===== src/rtl/usart_rx_controller.sv =====
// USART receive controller: runs the receiver handshake on comm_clock,
// buffers good bytes in a FIFO and keeps sticky error flags and counts.
module usart_rx_controller #(
   parameter int ADDR_WIDTH = 4
) (
   input  logic                  comm_clock,
   input  logic                  reset,
   input  logic                  enable,
   input  logic                  flush,
   input  logic                  clear_status,
   input  logic [7:0]            rx_data,
   input  logic                  rx_available,
   input  logic                  rx_error,
   output logic                  rx_acknowledge,
   output logic [7:0]            rd_data,
   output logic                  rd_valid,
   input  logic                  rd_ready,
   output logic [ADDR_WIDTH:0]   level,
   output logic                  full,
   output logic                  overrun,
   output logic                  framing,
   output logic [7:0]            overrun_count,
   output logic [7:0]            framing_count
);

   localparam int DEPTH = 1 << ADDR_WIDTH;
   localparam logic [ADDR_WIDTH:0] FULL_LEVEL = {1'b1, {ADDR_WIDTH{1'b0}}};

   localparam logic [0:0] IDLE     = 1'b0;
   localparam logic [0:0] ACK_WAIT = 1'b1;

   logic [0:0]            state;
   logic [ADDR_WIDTH-1:0] wr_ptr;
   logic [ADDR_WIDTH-1:0] rd_ptr;
   logic [7:0]            mem [DEPTH];

   logic take_byte;
   logic take_error;
   logic pop;
   logic push_req;
   logic push_ok;
   logic drop;

   assign take_byte  = (state == IDLE) && rx_available;
   assign take_error = (state == IDLE) && !rx_available && rx_error;
   assign pop        = rd_valid && rd_ready;
   assign push_req   = take_byte && enable;
   // A full FIFO still accepts a byte when the head leaves on the same edge.
   assign push_ok    = push_req && (!full || pop) && !flush;
   // A byte taken during a flush is thrown away, not reported as overrun.
   assign drop       = push_req && full && !pop && !flush;

   assign full     = (level == FULL_LEVEL);
   assign rd_valid = (level != '0);
   assign rd_data  = mem[rd_ptr];

   // Receiver handshake: acknowledge a frame, hold until the receiver idles.
   always_ff @(posedge comm_clock or negedge reset) begin
      if (!reset) begin
         state          <= IDLE;
         rx_acknowledge <= 1'b0;
      end else begin
         unique case (state)
            IDLE: begin
               if (rx_available || rx_error) begin
                  state          <= ACK_WAIT;
                  rx_acknowledge <= 1'b1;
               end
            end
            default: begin
               if (!rx_available && !rx_error) begin
                  state          <= IDLE;
                  rx_acknowledge <= 1'b0;
               end
            end
         endcase
      end
   end

   // FIFO storage; contents are don't-care until written.
   always_ff @(posedge comm_clock) begin
      if (push_ok)
         mem[wr_ptr] <= rx_data;
   end

   // FIFO pointers and occupancy, flush overriding push and pop.
   always_ff @(posedge comm_clock or negedge reset) begin
      if (!reset) begin
         wr_ptr <= '0;
         rd_ptr <= '0;
         level  <= '0;
      end else if (flush) begin
         wr_ptr <= '0;
         rd_ptr <= '0;
         level  <= '0;
      end else begin
         if (push_ok)
            wr_ptr <= wr_ptr + ADDR_WIDTH'(1);
         if (pop)
            rd_ptr <= rd_ptr + ADDR_WIDTH'(1);
         if (push_ok && !pop)
            level <= level + (ADDR_WIDTH+1)'(1);
         else if (pop && !push_ok)
            level <= level - (ADDR_WIDTH+1)'(1);
      end
   end

   // Sticky error flags and saturating counters; clear beats a new event.
   always_ff @(posedge comm_clock or negedge reset) begin
      if (!reset) begin
         overrun       <= 1'b0;
         framing       <= 1'b0;
         overrun_count <= 8'd0;
         framing_count <= 8'd0;
      end else if (clear_status) begin
         overrun       <= 1'b0;
         framing       <= 1'b0;
         overrun_count <= 8'd0;
         framing_count <= 8'd0;
      end else begin
         if (drop) begin
            overrun <= 1'b1;
            if (overrun_count != 8'hFF)
               overrun_count <= overrun_count + 8'd1;
         end
         if (take_error && enable) begin
            framing <= 1'b1;
            if (framing_count != 8'hFF)
               framing_count <= framing_count + 8'd1;
         end
      end
   end

endmodule


===== config.mk =====
export PLATFORM = asap7
export DESIGN_NAME = usart_rx_controller
export DESIGN_NICKNAME = d
export VERILOG_FILES = /design/src/rtl/usart_rx_controller.sv
export SDC_FILE = /design/constraint.sdc
export NUM_CORES = 1
export LEC_CHECK = 0
export BUFFER_PORTS_ARGS = -buffer_cell BUFx2_ASAP7_75t_R
export CORE_UTILIZATION = 40
export CORNER = TC
export CTS_CLUSTER_SIZE = 12
export DETAILED_ROUTE_END_ITERATION = 8
export PLACE_DENSITY = 0.62
export SYNTH_ARGS = -nofsm -noshare
export SYNTH_HDL_FRONTEND = slang
export SYNTH_SLANG_ARGS = --single-unit

===== constraint.sdc =====
# times in ps, capacitances in fF
create_clock -name comm_clock -period 980 [get_ports comm_clock]
set_input_delay 196 -clock comm_clock [delete_from_list [all_inputs] [get_ports comm_clock]]
set_output_delay 196 -clock comm_clock [all_outputs]
set_load 2 [all_outputs]

### Yosys cells after proc, flatten, opt, wreduce, memory -nomap -nowiden

Memories as Yosys holds them, arrays and structs flattened.
Cells that the tools add are included.

* bits in registers: 33
* latch bits: 0
* RAM bits: 128
* bits in read-only memories: 0
* bits of input ports: 16
* output and inout bits: 34
* logic and storage cells: 80
* memories: 1

* add/sub/neg operators: 6
* multipliers: 0
* divide/modulo/power cells: 0
* magnitude comparators: 0
* equality and inequality tests: 4
* shift operators: 0
* multiplexer cells: 25
* bitwise operators: 1
* reductions and logical operators: 34

Memory list
* mem: depth 16, bits a word 8, rd ports 1, clocked after Yosys merged registers in 0, wr ports 1, RTL line 35 `logic [7:0] mem [DEPTH];`

Operators with widths (count)
* $mux 8: 6
* $add 8x1->8 const B: 2
* $mux 4: 4
* $ne 8x8->1 const B: 2
* $mux 5: 3
* $logic_and 1x1->1: 14
* $reduce_bool 2->1: 7
* $mux 1: 12
* $add 4x1->4 const B: 2
* $logic_not 1->1: 6
* $reduce_and 2->1: 3
* $add 5x1->5 const B: 1
* $eq 5x5->1 const B: 1
* $reduce_bool 5->1: 1
* $sub 5x1->5 const B: 1
* $reduce_bool 3->1: 1
* $logic_or 1x1->1: 2
* $ne 2x1->1 const B: 1
* $not 1->1: 1

### Logic depth before layout (Yosys ltp)

Gate-level depths: netlist (run 1).

* depth in word-level cells: 10
* mapped depth: 12
* mapped depth without buffers: 10

### Least setup slack after synthesis (run 1)

OpenSTA, ideal clock, no wires.

* kind: in2reg
* start: input port enable
* end: register level[3]
* library setup time: 8.5 ps
* arrival: 485.4 ps
* required time: 971.5 ps
* path slack: 486.1 ps
* stages: 11
* buffers on the path: 1
* cell sequence: NAND2x1 OR3x2 BUFx6f OR3x1 INVx1 FAx1 FAx1 INVx1 AO31x2 AO32x1 AO21x1

* word-level cells in the longest chain between the ends: 6
* elaborated cells between the ends (all ways): 9
* those cells by class: 2 x mux; 7 x reduce/logical

RTL lines
* from (decl): RTL line 8 `input logic enable,`
* $logic_and 1x1->1 (*): RTL line 47 `assign push_req = take_byte && enable;`
* $logic_and 1x1->1 (*) (2 in series): RTL line 49 `assign push_ok = push_req && (!full || pop) && !flush;`
* $logic_and 1x1->1 / $logic_not 1->1 (equally long branches): RTL line 101, 103
* $mux 5 / $logic_and 1x1->1 (equally long branches): RTL line 101, 103
* $mux 5 / $reduce_bool 3->1 (equally long branches)
* to (signal assigned): RTL line 102 `level <= level + (ADDR_WIDTH+1)'(1);`
* to (signal assigned): RTL line 104 `level <= level - (ADDR_WIDTH+1)'(1);`
* to (decl): RTL line 18 `output logic [ADDR_WIDTH:0] level,`

Every way passes the cells marked *; elsewhere a longest branch is shown, timed or not.
A chain may end at the register's enable or synchronous reset.

### Final worst setup path (run 1)

* start: register rd_ptr[0]
* end: output port rd_data[4]

* word-level cells in the longest chain between the ends: 1

RTL lines
* from (decl): RTL line 34 `logic [ADDR_WIDTH-1:0] rd_ptr;`
* from (signal assigned): RTL line 100 `rd_ptr <= rd_ptr + ADDR_WIDTH'(1);`
* $mem_v2 16x8
* to (decl): RTL line 15 `output logic [7:0] rd_data,`

Every way passes these cells.

==> impl_summary.md, run 1 <==
Outcome
The flow ran to the end, and the final reports show no timing, DRC or antenna violations.

Synth
The synthesized netlist occupies a cell area of 119.7 µm². For this run, the number of Yosys warnings is 1. The netlist uses 40 different library cells. In the post-synthesis netlist, the biggest area contributors are DFFHQNx1_ASAP7_75t_R 31%, NAND2x1_ASAP7_75t_R 14%, OA21x2_ASAP7_75t_R 11%. The share of synthesized area in the top cell type comes to 0.3118. In the synthesized netlist, the cells that appear most often are 190 x NAND2x1_ASAP7_75t_R, 133 x OA21x2_ASAP7_75t_R, 128 x DFFHQNx1_ASAP7_75t_R. The most numerous cell in the Yosys netlist is NAND2x1_ASAP7_75t_R.

After synthesis, the share of flip-flops with an asynchronous set or reset is 0.2050. The share of the Yosys chip area taken by registers is 0.4163. The average cell area after synthesis is 0.1313 µm². Among all flip-flop cells after synthesis, the most frequent one is DFFHQNx1_ASAP7_75t_R. Counting flops and latches in the post-synthesis netlist gives 161.

Summed over all instances, the cell type with the most area after synthesis is DFFHQNx1_ASAP7_75t_R. After technology mapping, the gate count stands at 912.

CTS
The later pin in the worst-skew pair is clocked with a latency of approximately 85 ps. Buffers inserted to repair hold after CTS numbered 0. The buffers inserted during post-CTS setup optimization is 0. The quantity of gates resized following cts is 0. The root buffer selected by CTS is BUFx4_ASAP7_75t_R. Counting every sink on the clock net gives 161. No sink is reached through more buffers than the 2 on the longest clock path. TritonCTS created 17 clock buffers.

The maximum level of the CTS H-tree is 4. Clock-pin slew was measured on the worst setup and hold paths at 16 ps. TritonCTS built the clock tree.

Setup path
On the critical path the largest part of the delay comes from buffers and inverters. In this run the worst path has a maximum fanout of 94. The worst setup path is captured at a primary output. Traced cell by cell, the critical path runs through BUFx6f, INVx1, OA211x2, OR3x1, AND3x1, AO21x1, BUFx2. The critical path contains buffers and inverters numbering 3 combined. The setup path with the least slack is of type flop to primary output.

The worst setup path is launched from a flop. On the worst path, the slowest cell contributes a delay of ~86 ps. For the worst setup path, the data required time is 784 ps. The critical path's slowest cell is INVx1_ASAP7_75t_R. The arrival time at the worst endpoint is 476 ps.

Timing
The number of failing setup endpoints in the final timing report is 0. The minimum clock period after layout is 671.7 ps. Clock skew on the completed layout was measured at 5.594 ps.

Of the available clock period, the critical path in the final layout requires 0.6854. In the final timing run, aggregate negative setup slack is 0 ps. The maximum clock rate is 1.489 GHz. The max-slew violation total from the final report is 0. Setup repair after global routing left no endpoint under its margin. The transition at the pin with the smallest max-transition slack is 192.5 ps. The number of hold violations in the final report is 0. The worst pin sits at a relative slew slack of 0.3986.

Die
In this run the count of I/O pins placed on the die edge is 50. Measured along the y axis, the die boundary spans around 19 µm. Measured along the x axis, the die boundary spans 19.30 µm.

The region available for standard cell placement spans 293.0 µm². The die area is 372.4 µm². The number of rows in the core area is 63. The initial core utilization is 0.4085.

Final layout
Counting the fill cells in the layout gives 1468. For this run, the number of standard cells in the final layout without fillers is about 1100. The finished cells cover 127.3 µm². The synthesis-to-layout area growth is 6.383%.

The core utilization of the finished layout is 0.4346. The multi-input gate area in the final layout is between 50 and 60 µm². The fraction of final layout cells sized beyond drive strength 1 is 0.3302. In the final layout, flip-flops and latches occupy roughly 50 µm².

At the end of the flow, the number of nets in the layout was about 960. The repair_antennas step left the layout with diodes totalling 0.

Place
The count of placed standard cells including taps is 1048. The final weighted congestion in routability-driven placement is 0.5562. The total of buffers placed on input and output ports is a little under 50. Detailed placement ended at an HPWL of 1539 µm. In this run the cell area measured after placement is roughly 120 µm².

Power and ir drop
The maximum VDD drop is approximately 1.7 mV. Dividing total power by cell area gives a power density of 4078 nW/µm². Summed over all cells, the static leakage comes to between 100 and 150 nW. The power after layout is 519.3 µW.

Global route
The total overflow left after global routing is 0. The highest-utilization routing layer at the global route stage is M2. Entering global routing, the biggest net connects 95 pins. In the global route stage, M3 resource usage came out at 0.1538.

In the global route stage, M2 resource usage came out at 0.2036. The combined global-route utilization of all metal layers is 0.08068. In the global route stage, M4 resource usage came out at 0.01777.

The first global-routing pass estimated 3726 µm of wire. The via count of the first global-routing pass is 6871.

Detailed routing
The total detailed-routing wirelength is 2423 µm. In the routed design, unresolved DRC markers number 0. The routed layout has 7971 vias. The number of routed nets with antenna violations is 0. The DRC violation total after the first TritonRoute iteration is 165. After detailed routing, the average wire length per cell comes to between 2 and 2.5 µm. After detailed routing, the number of vias per cell comes to 7.381. Before antenna repair, the detailed router went through 3 iterations.

Flow run
The number of max-cap violations is 0.

Worst hold path
The tightest min-delay check is of the flop to flop type.
[cell usage in the layout (no fill, tap or decap), types with 2 or more instances in the layout]
cell type	n
OR2x2_ASAP7_75t_R	8
AOI21x1_ASAP7_75t_R	2
INVx5_ASAP7_75t_R	2
NAND2x1_ASAP7_75t_R	190
INVx1_ASAP7_75t_R	95
DFFASRHQNx1_ASAP7_75t_R	33
INVx3_ASAP7_75t_R	4
BUFx3_ASAP7_75t_R	2
OAI21x1_ASAP7_75t_R	13
TIEHIx1_ASAP7_75t_R	33
XNOR2x2_ASAP7_75t_R	8
OR3x1_ASAP7_75t_R	35
AND3x1_ASAP7_75t_R	24
FAx1_ASAP7_75t_R	2
OR4x1_ASAP7_75t_R	12
AOI211x1_ASAP7_75t_R	5
OA21x2_ASAP7_75t_R	133
AND4x1_ASAP7_75t_R	2
CKINVDCx5p33_ASAP7_75t_R	4
AND2x2_ASAP7_75t_R	14
AO21x1_ASAP7_75t_R	33
DFFHQNx1_ASAP7_75t_R	128
BUFx2_ASAP7_75t_R	49
OA211x2_ASAP7_75t_R	59
OR5x1_ASAP7_75t_R	12
AND5x1_ASAP7_75t_R	2
BUFx10_ASAP7_75t_R	18
NOR2x1_ASAP7_75t_R	14
[per-layer routing]
| metal | vias up | wire length (µm) |
|---|---|---|
| M7 | - | 0 |
| M6 | 0 | 0 |
| M5 | 0 | 61 |
| M4 | 61 | 136 |
| M3 | 339 | 1147 |
| M2 | 4515 | 1077 |
| M1 | 3056 | - |
[sequential cells by signal, indices dropped and copies added (netlist names)]
name,flops
mem,128
framing,1
overrun_count,8
state,1
framing_count,8
rx_acknowledge,1
rd_ptr,4
wr_ptr,4
level,5
overrun,1
[final cells by class]
| type | instances | area share |
|---|---|---|
| multi-input cells | 580 | 0.4536 |
| flip-flops and latches | 161 | 0.3913 |
| inverters | 96 | 0.03320 |
| clock buffers | 20 | 0.03309 |
| repair buffers | 52 | 0.03057 |
| well taps | 126 | 0.02885 |
| clock inverters | 12 | 0.01798 |
| tie cells | 33 | 0.01133 |
[cell families after synthesis]
group	synth area share
compound gates	0.2242
xor+xnor	0.01072
fa+ha+maj	0.004507
buf+inv	0.1007
flops	0.4163
other cells	0.0003654
simple gates	0.2431
[path summary, 6_finish.rpt]
check | start | to | slack (ps) | depth (start not counted)
hold / removal | framing | framing | 58 | 1
setup / recovery | rd_ptr[0] | rd_data[4] | 308 | 7
max in group asynchronous | reset | rd_ptr[0] | 801 | 1
min in group asynchronous | reset | framing_count[1] | 131 | 1
hold reg to reg | framing | framing | 58 | 1
setup reg to reg | level[3] | level[3] | 571 | 10
[per-stage QoR]
stage / hold slack [ps] / setup slack, ps
2_1_floorplan: 56.48 / 486.1
5_1_grt: 59.71 / 291.3
4_1_cts: 58.70 / 308.9
3_5_place_dp: 59.19 / 403.5
6_report: 58.29 / 308.3
3_3_place_gp: 58.75 / 408.3
[where the power goes]
part           switching [mW]  internal [mW]
combinational          0.0735         0.0631
sequential            0.00880          0.190
clock                  0.0858         0.0979
Note: power is estimated with default switching activity, not from simulation.
==> inputs of run 2 (changes only) <==
- clock period: 980 -> 685 ps (I/O delays scaled with it)
==> impl_summary.md, run 2 (synthesized netlist as in run 1, its figures left out) <==
Final layout
The commonest non-fill, non-tap cell in the layout is NAND2x1_ASAP7_75t_R. The fraction of final layout cells sized beyond drive strength 1 is 0.3309 (+0.0007014). The final standard cell area without fillers is 127.9 µm² (+0.47%).

The post-route non-filler standard cell count is 1081 (+0.093%). The largest registers in the layout are mem x128, framing_count x8, overrun_count x8. The area growth from synthesis to layout is 6.881%. The layout net count is 960 (+0.10%). The final antenna diode count is 0 (unchanged).

In the layout the commonest cells are 190 x NAND2x1_ASAP7_75t_R, 133 x OA21x2_ASAP7_75t_R, 128 x DFFHQNx1_ASAP7_75t_R, 95 x INVx1_ASAP7_75t_R, 59 x OA211x2_ASAP7_75t_R. Ranked by flip-flop count, first place goes to mem. The core utilization of the finished layout is 0.4366 (+0.002040). The number of flip-flops under the largest register name is 128 (unchanged).

Setup path
The worst register-to-register path begins at level[3]. The endpoint type of the worst setup path is a primary output. The arrival time at the worst endpoint came to 455 ps (-20 ps). Traced cell by cell, the critical path runs through BUFx3, INVx1, OA211x2, OR3x1, AND3x1, AO21x1, BUFx2. The critical path's slowest cell is DFFASRHQNx1_ASAP7_75t_R. The path depth of the worst reg2reg path came to 9 (-1). The count of buffer and inverter cells on the critical path is 3 (unchanged). By startpoint and endpoint, the worst setup path is classified as flop to primary output. The highest net fanout along the worst path is 23 (-76%). The top cell family by delay on the critical path is buffers and inverters. The nature of the critical path startpoint is a flop. The register-to-register setup slack came to 276 ps (-295 ps). In this run the critical register-to-register path is captured at level[3].

The data required time of the critical path was 548 ps (-236 ps). The maximum single-stage delay on the critical path came to 79 ps (-8 ps).

Die
The initial core utilization came to 0.4085 (unchanged). The number of top-level design ports is 50 (unchanged). The area of the core is 293.0 µm² (unchanged). The height of the chip is 19.30 µm (unchanged).

The number of rows in the core area is 63 (unchanged). The die area is 372.4 µm² (unchanged). The horizontal die dimension came to 19.30 µm (unchanged).

CTS
The maximum level of the CTS H-tree came to 4 (unchanged). The buffer levels on the longest clock path came to 2 (unchanged). The number of clock sinks seen by CTS is 161 (unchanged). The clock latency reported for the late side of the worst-skew pair was 86 ps (about the same). The root buffer selected by CTS is BUFx4_ASAP7_75t_R. The number of buffers created by CTS was 17 (unchanged).

The buffers inserted during post-CTS setup optimization is 0 (unchanged). The clock-pin slew on the worst setup and hold paths was 17 ps (about the same). The quantity of gates resized following cts is 0 (unchanged).

The total of hold buffers inserted after clock tree synthesis is 0 (unchanged). The CTS tree is built.

Timing
In the finished design, the share of the clock period the worst path needs comes to 0.8646. The clock period could shrink to 592.3 ps. The final setup skew was 5.620 ps (+0.02628 ps). The max-slew violation total from the final report is 0 (unchanged). The transition at the pin with the smallest max-transition slack is 169.1 ps (-23.36 ps).

The sum of negative setup slack is 0 ps (unchanged). Setup repair after global routing left no endpoint under its margin. The relative max-transition margin is 0.4716 (+0.07300). The number of failing setup endpoints in the final timing report is 0 (unchanged). The number of hold violations in the final report is 0 (unchanged). The maximum clock rate is between 1.5 and 2 GHz.

Detailed routing
The via count of the routed design is 7770 (-2.5%). The sum of M3 wire segment lengths after detailed routing came to 1102 µm (-3.9%). The first-pass detailed-route iteration total came to 4 (+1). The ratio of routed vias to standard cells is 7.188 (-2.6%).

The routed length per placed instance is 2.108 µm (-6.0%). The number of routed nets with antenna violations was 0 (unchanged). The total detailed-routing wirelength came to 2279 µm (-5.9%). The DRC violation total after the first TritonRoute iteration was 146 (-12%). The final routed DRC violation total is 0 (unchanged). The total M4 wirelength after detailed routing is 136 µm (unchanged). The wire length on M2 is 982 µm (-8.8%).

Place
The final weighted congestion in routability-driven placement is 0.5567 (about the same). The half-perimeter wire length after placement is 1488 µm (-3.3%). The cell area after placement is 121.0 µm² (+0.12%). The count of placed standard cells including taps came to 1049 (+0.095%). The total of buffers placed on input and output ports is 49 (unchanged).

Global route
The maximum number of pins on one net before global-route repair is 95 (unchanged). The overall overflow remaining after global route is 0 (unchanged). The combined global-route utilization of all metal layers is 0.07621 (-0.004470). The wire length of the first global-routing pass is 3569 µm (-4.2%). The via count of the first global-routing pass came to 6840 (-0.45%).

Worst hold path
The cell count of the worst hold path came to 1 (unchanged). The worst hold path startpoint is framing. The tightest min-delay check is of the flop to flop type. For hold timing, the worst endpoint is framing.

Power and ir drop
The maximum VDD drop came to 2.042 mV (+23%). The power after layout is 751.3 µW (+45%). The power density normalized to cell area is 5873 nW/µm² (+44%).

The leakage power summed over all cells is 119.6 nW (+0.61%).

Flow run
The number of max-cap violations is 0 (unchanged).

Outcome
The flow ran to the end, and the final reports show no timing, DRC or antenna violations.
run 2: cell types whose count changed in the layout (fill, tap and decap cells not counted), sizes merged:
cell | previous run | this run
BUF | 72 | 73
CKINVDC | 5 | 6
INV | 103 | 102
run 2: metrics by stage:
| step | hold slack [ps] | setup slack (ps) |
|---|---|---|
| 4_1_cts | 59.10 | 89.05 |
| 3_3_place_gp | 58.88 | 190.6 |
| 5_1_grt | 60.62 | 71.94 |
| 3_5_place_dp | 59.60 | 181.7 |
| 6_report | 58.94 | 92.73 |
| 2_1_floorplan | 56.48 | 250.1 |
run 2: routing by layer:
layer	vias to the layer above	track usage	part of all wire
M5	0	0.02058	0.025
M4	56	0.01713	0.060
M3	298	0.1482	0.48
M2	4358	0.1867	0.43
M1	3058	-	-
M6	0	0	0
M7	-	0	0
run 2: layout make-up:
| class | instances | area (µm²) |
|---|---|---|
| clock buffer | 20 | 4.447 |
| clock inverter | 12 | 2.508 |
| fill | 1496 | 165.1 |
| inverter | 96 | 4.228 |
| multi-input combinational | 580 | 57.77 |
| sequential | 161 | 49.83 |
| tap | 126 | 3.674 |
| tie | 33 | 1.443 |
| timing repair buffer | 53 | 4.039 |
run 2: how the worst max path moves through the flow:
stage,cells after the start,slack (ps),start,end
2_1_floorplan,11,250,enable,level[3]
3_3_place_gp,7,191,rd_ptr[1],rd_data[1]
3_5_place_dp,7,182,rd_ptr[1],rd_data[2]
4_1_cts,7,89,rd_ptr[1],rd_data[2]
5_1_grt,7,72,rd_ptr[1],rd_data[0]
6_report,7,93,rd_ptr[1],rd_data[7]
run 2: worst reg2reg max path, stage delays in order (launching register included):
cell and delay, ps:
DFFASRHQNx1_ASAP7_75t_R 82, AND4x2_ASAP7_75t_R 56, AND2x4_ASAP7_75t_R 37, OR3x1_ASAP7_75t_R 36
INVx1_ASAP7_75t_R 16, FAx1_ASAP7_75t_R 40, FAx1_ASAP7_75t_R 38, OR4x1_ASAP7_75t_R 46
AO32x1_ASAP7_75t_R 32, AO21x1_ASAP7_75t_R 22
run 2: power by group:
group	switching (mW)	internal, mW
Sequential	0.0129	0.272
Combinational	0.102	0.0910
Clock	0.125	0.149
Total	0.240	0.512
==> inputs of run 3 (changes only) <==
- CORE_ASPECT_RATIO: default -> 1.5
==> impl_summary.md, run 3 (synthesized netlist as in run 1, its figures left out) <==
Power and ir drop
The leakage power summed over all cells is 119.5 nW (about the same). The power density normalized to cell area is 5953 nW/µm² (+1.4%). The maximum VDD drop is 2.793 mV (+37%).

CTS
The number of clock sinks seen by CTS came to 161 (unchanged). The clock-pin slew on the worst setup and hold paths is 18 ps (about the same). The maximum level of the CTS H-tree is 4 (unchanged). The buffer levels on the longest clock path is 2 (unchanged). The buffers inserted during post-CTS setup optimization was 0 (unchanged). The clock latency reported for the late side of the worst-skew pair is 87 ps (about the same). The quantity of gates resized following cts is 0 (unchanged). CTS placed an instance of BUFx4_ASAP7_75t_R at the clock tree root. TritonCTS built the clock tree. The total of hold buffers inserted after clock tree synthesis is 0 (unchanged). The number of buffers created by CTS was 17 (unchanged).

Setup path
The path type of the worst setup path is flop to primary output. The data required time of the critical path is 548 ps (about the same). The worst setup path is captured at a primary output.

The register-to-register setup slack is 269 ps (-7 ps). Tracing the worst setup path back leads to its startpoint at rd_ptr[1]. The highest net fanout along the worst path is 62 (+170%). The startpoint identified for the worst register-to-register timing path is level[3].

Walking the worst path, the cells encountered are BUFx3, OA211x2, OR3x1, AND3x1, AO21x1, BUFx2. The arrival time at the worst endpoint was 419 ps (-36 ps). The maximum single-stage delay on the critical path came to 82 ps (+3 ps). STA classifies the critical path startpoint as a flop. The slowest stage of the critical path belongs to the cell OA211x2_ASAP7_75t_R.

Timing
The max-slew violation total from the final report is 0 (unchanged). The sum of negative setup slack is 0 ps (unchanged). The number of hold violations in the final report was 0 (unchanged). The transition at the pin with the smallest max-transition slack is 191.8 ps (+22.74 ps). The maximum clock rate is 1.799 GHz (+6.6%). The post-route worst setup slack came to 129.2 ps (+36.44 ps). The final setup skew is 6.997 ps (+1.377 ps). The number of failing setup endpoints in the final timing report came to 0 (unchanged). The final period utilization is 0.8114 (-0.05320). The relative max-transition margin is 0.4005 (-0.07107). The minimum clock period after layout is 555.8 ps (-36.44 ps).

Setup repair after global routing left no endpoint under its margin.

Detailed routing
The number of routed nets with antenna violations is 0 (unchanged). The ratio of routed vias to standard cells is 7.128 (-0.83%). The DRC violation total after the first TritonRoute iteration was 122 (-16%).

The via count of the routed design was 7912 (+1.8%). The final routed DRC violation total is 0 (unchanged). The first-pass detailed-route iteration total came to 3 (-1).

The routed length per placed instance came to 2.196 µm (+4.2%). The total detailed-routing wirelength is 2438 µm (+7.0%).

Place
The placement-stage worst setup slack came to 202.2 ps (+20.54 ps). The half-perimeter wire length after placement was 1553 µm (+4.4%). The final weighted congestion in routability-driven placement is 0.5441 (-2.3%). The total of buffers placed on input and output ports is 49 (unchanged).

Die
The height of the chip came to 23.19 µm (+20%). The initial core utilization came to 0.4033 (-0.005238). The number of rows in the core area is 78 (+24%).

The horizontal die dimension is 16.12 µm (-16%). The number of top-level design ports is 50 (unchanged). The die area was 373.9 µm² (+0.39%).

The area of the core is 296.8 µm² (+1.3%).

Global route
The overall overflow remaining after global route is 0 (unchanged). The maximum number of pins on one net before global-route repair came to 94 (-1.1%). The combined global-route utilization of all metal layers was 0.08098 (+0.004774).

The via count of the first global-routing pass came to 7254 (+6.1%). The wire length of the first global-routing pass came to 3783 µm (+6.0%).

Final layout
The commonest non-fill, non-tap cell in the layout is NAND2x1_ASAP7_75t_R. From synthesis to final layout, the design area changed by 6.626%. The final antenna diode count is 0 (unchanged).

The fraction of final layout cells sized beyond drive strength 1 is 0.3302 (-0.0007014). The fill cell instance count of the final layout is 1495 (-0.067%). The layout net count came to 959 (-0.10%). The register with the most flip-flops is mem. In the layout the commonest cells are 190 x NAND2x1_ASAP7_75t_R, 133 x OA21x2_ASAP7_75t_R, 128 x DFFHQNx1_ASAP7_75t_R, 95 x INVx1_ASAP7_75t_R, 59 x OA211x2_ASAP7_75t_R.

The core utilization of the finished layout is 0.4300 (-0.006629). In the final layout, the registers with the most flip-flops are mem x128, framing_count x8, overrun_count x8. The number of flip-flops under the largest register name is 128 (unchanged).

Flow run
The number of max-cap violations was 0 (unchanged).

Worst hold path
The worst hold path startpoint is framing. The type of the most critical hold path is flop to flop.

Outcome
The flow ran to the end, and the final reports show no timing, DRC or antenna violations.
==> run 3: changes by cell type in the layout (fill, tap and decap cells not counted), sizes merged <==
cell,change
BUF,+8
CKINVDC,-6
INV,-3
==> run 3: per-stage QoR <==
step | total power [mW] | instances | area [µm²] | hold slack (ps)
floorplan | 0.4591 | 944 | 121.1 | 56.48
global placement | 0.4909 | 1078 | 121.7 | 60.85
detailed placement | 0.4908 | 1078 | 121.7 | 58.79
CTS | 0.7646 | 1110 | 127.6 | 59.30
global route | 0.7814 | 1110 | 127.6 | 61.42
finish | 0.7598 | 1110 | 127.6 | 59.58
==> run 3: critical path: cells and delay by family, from the launching register on <==
kind / cells / cell delay, ps
buffers and inverters: 2 / 95
and+or+nand+nor: 2 / 52
AOI/OAI and AO/OA: 2 / 104
DFF: 1 / 61
==> run 3: layout make-up <==
class | count | area (µm²) | area share
clock buffer | 29 | 5.628 | 0.04409
clock inverter | 3 | 0.2916 | 0.002285
inverter | 96 | 4.228 | 0.03313
multi-input combinational | 580 | 57.77 | 0.4526
sequential | 161 | 49.83 | 0.3905
tap | 156 | 4.549 | 0.03564
tie | 33 | 1.443 | 0.01131
timing repair buffer | 52 | 3.893 | 0.03050
==> run 3: path summary, 6_finish.rpt <==
check,end,cells past startpoint
worst max register to register,level[3],9
worst min register to register,framing,1
max in group asynchronous,rd_ptr[3],1
worst min-delay path,framing,1
min in group asynchronous,framing_count[1],1
worst max-delay path,rd_data[2],6
==> run 3: power by group <==
group / switching, mW / internal (mW) / leakage (nW)
clock: 0.108 / 0.170 / 8.66
sequential: 0.0131 / 0.273 / 32.1
combinational: 0.105 / 0.0902 / 78.8
==> run 3: metal layers <==
layer | share of wire | wire length, µm | track usage
M7 | 0 | 0 | 0
M4 | 0.067 | 164 | 0.02182
M3 | 0.52 | 1277 | 0.1747
M5 | 0.017 | 42 | 0.02094
M2 | 0.39 | 952 | 0.1747
M6 | 0 | 0 | 0
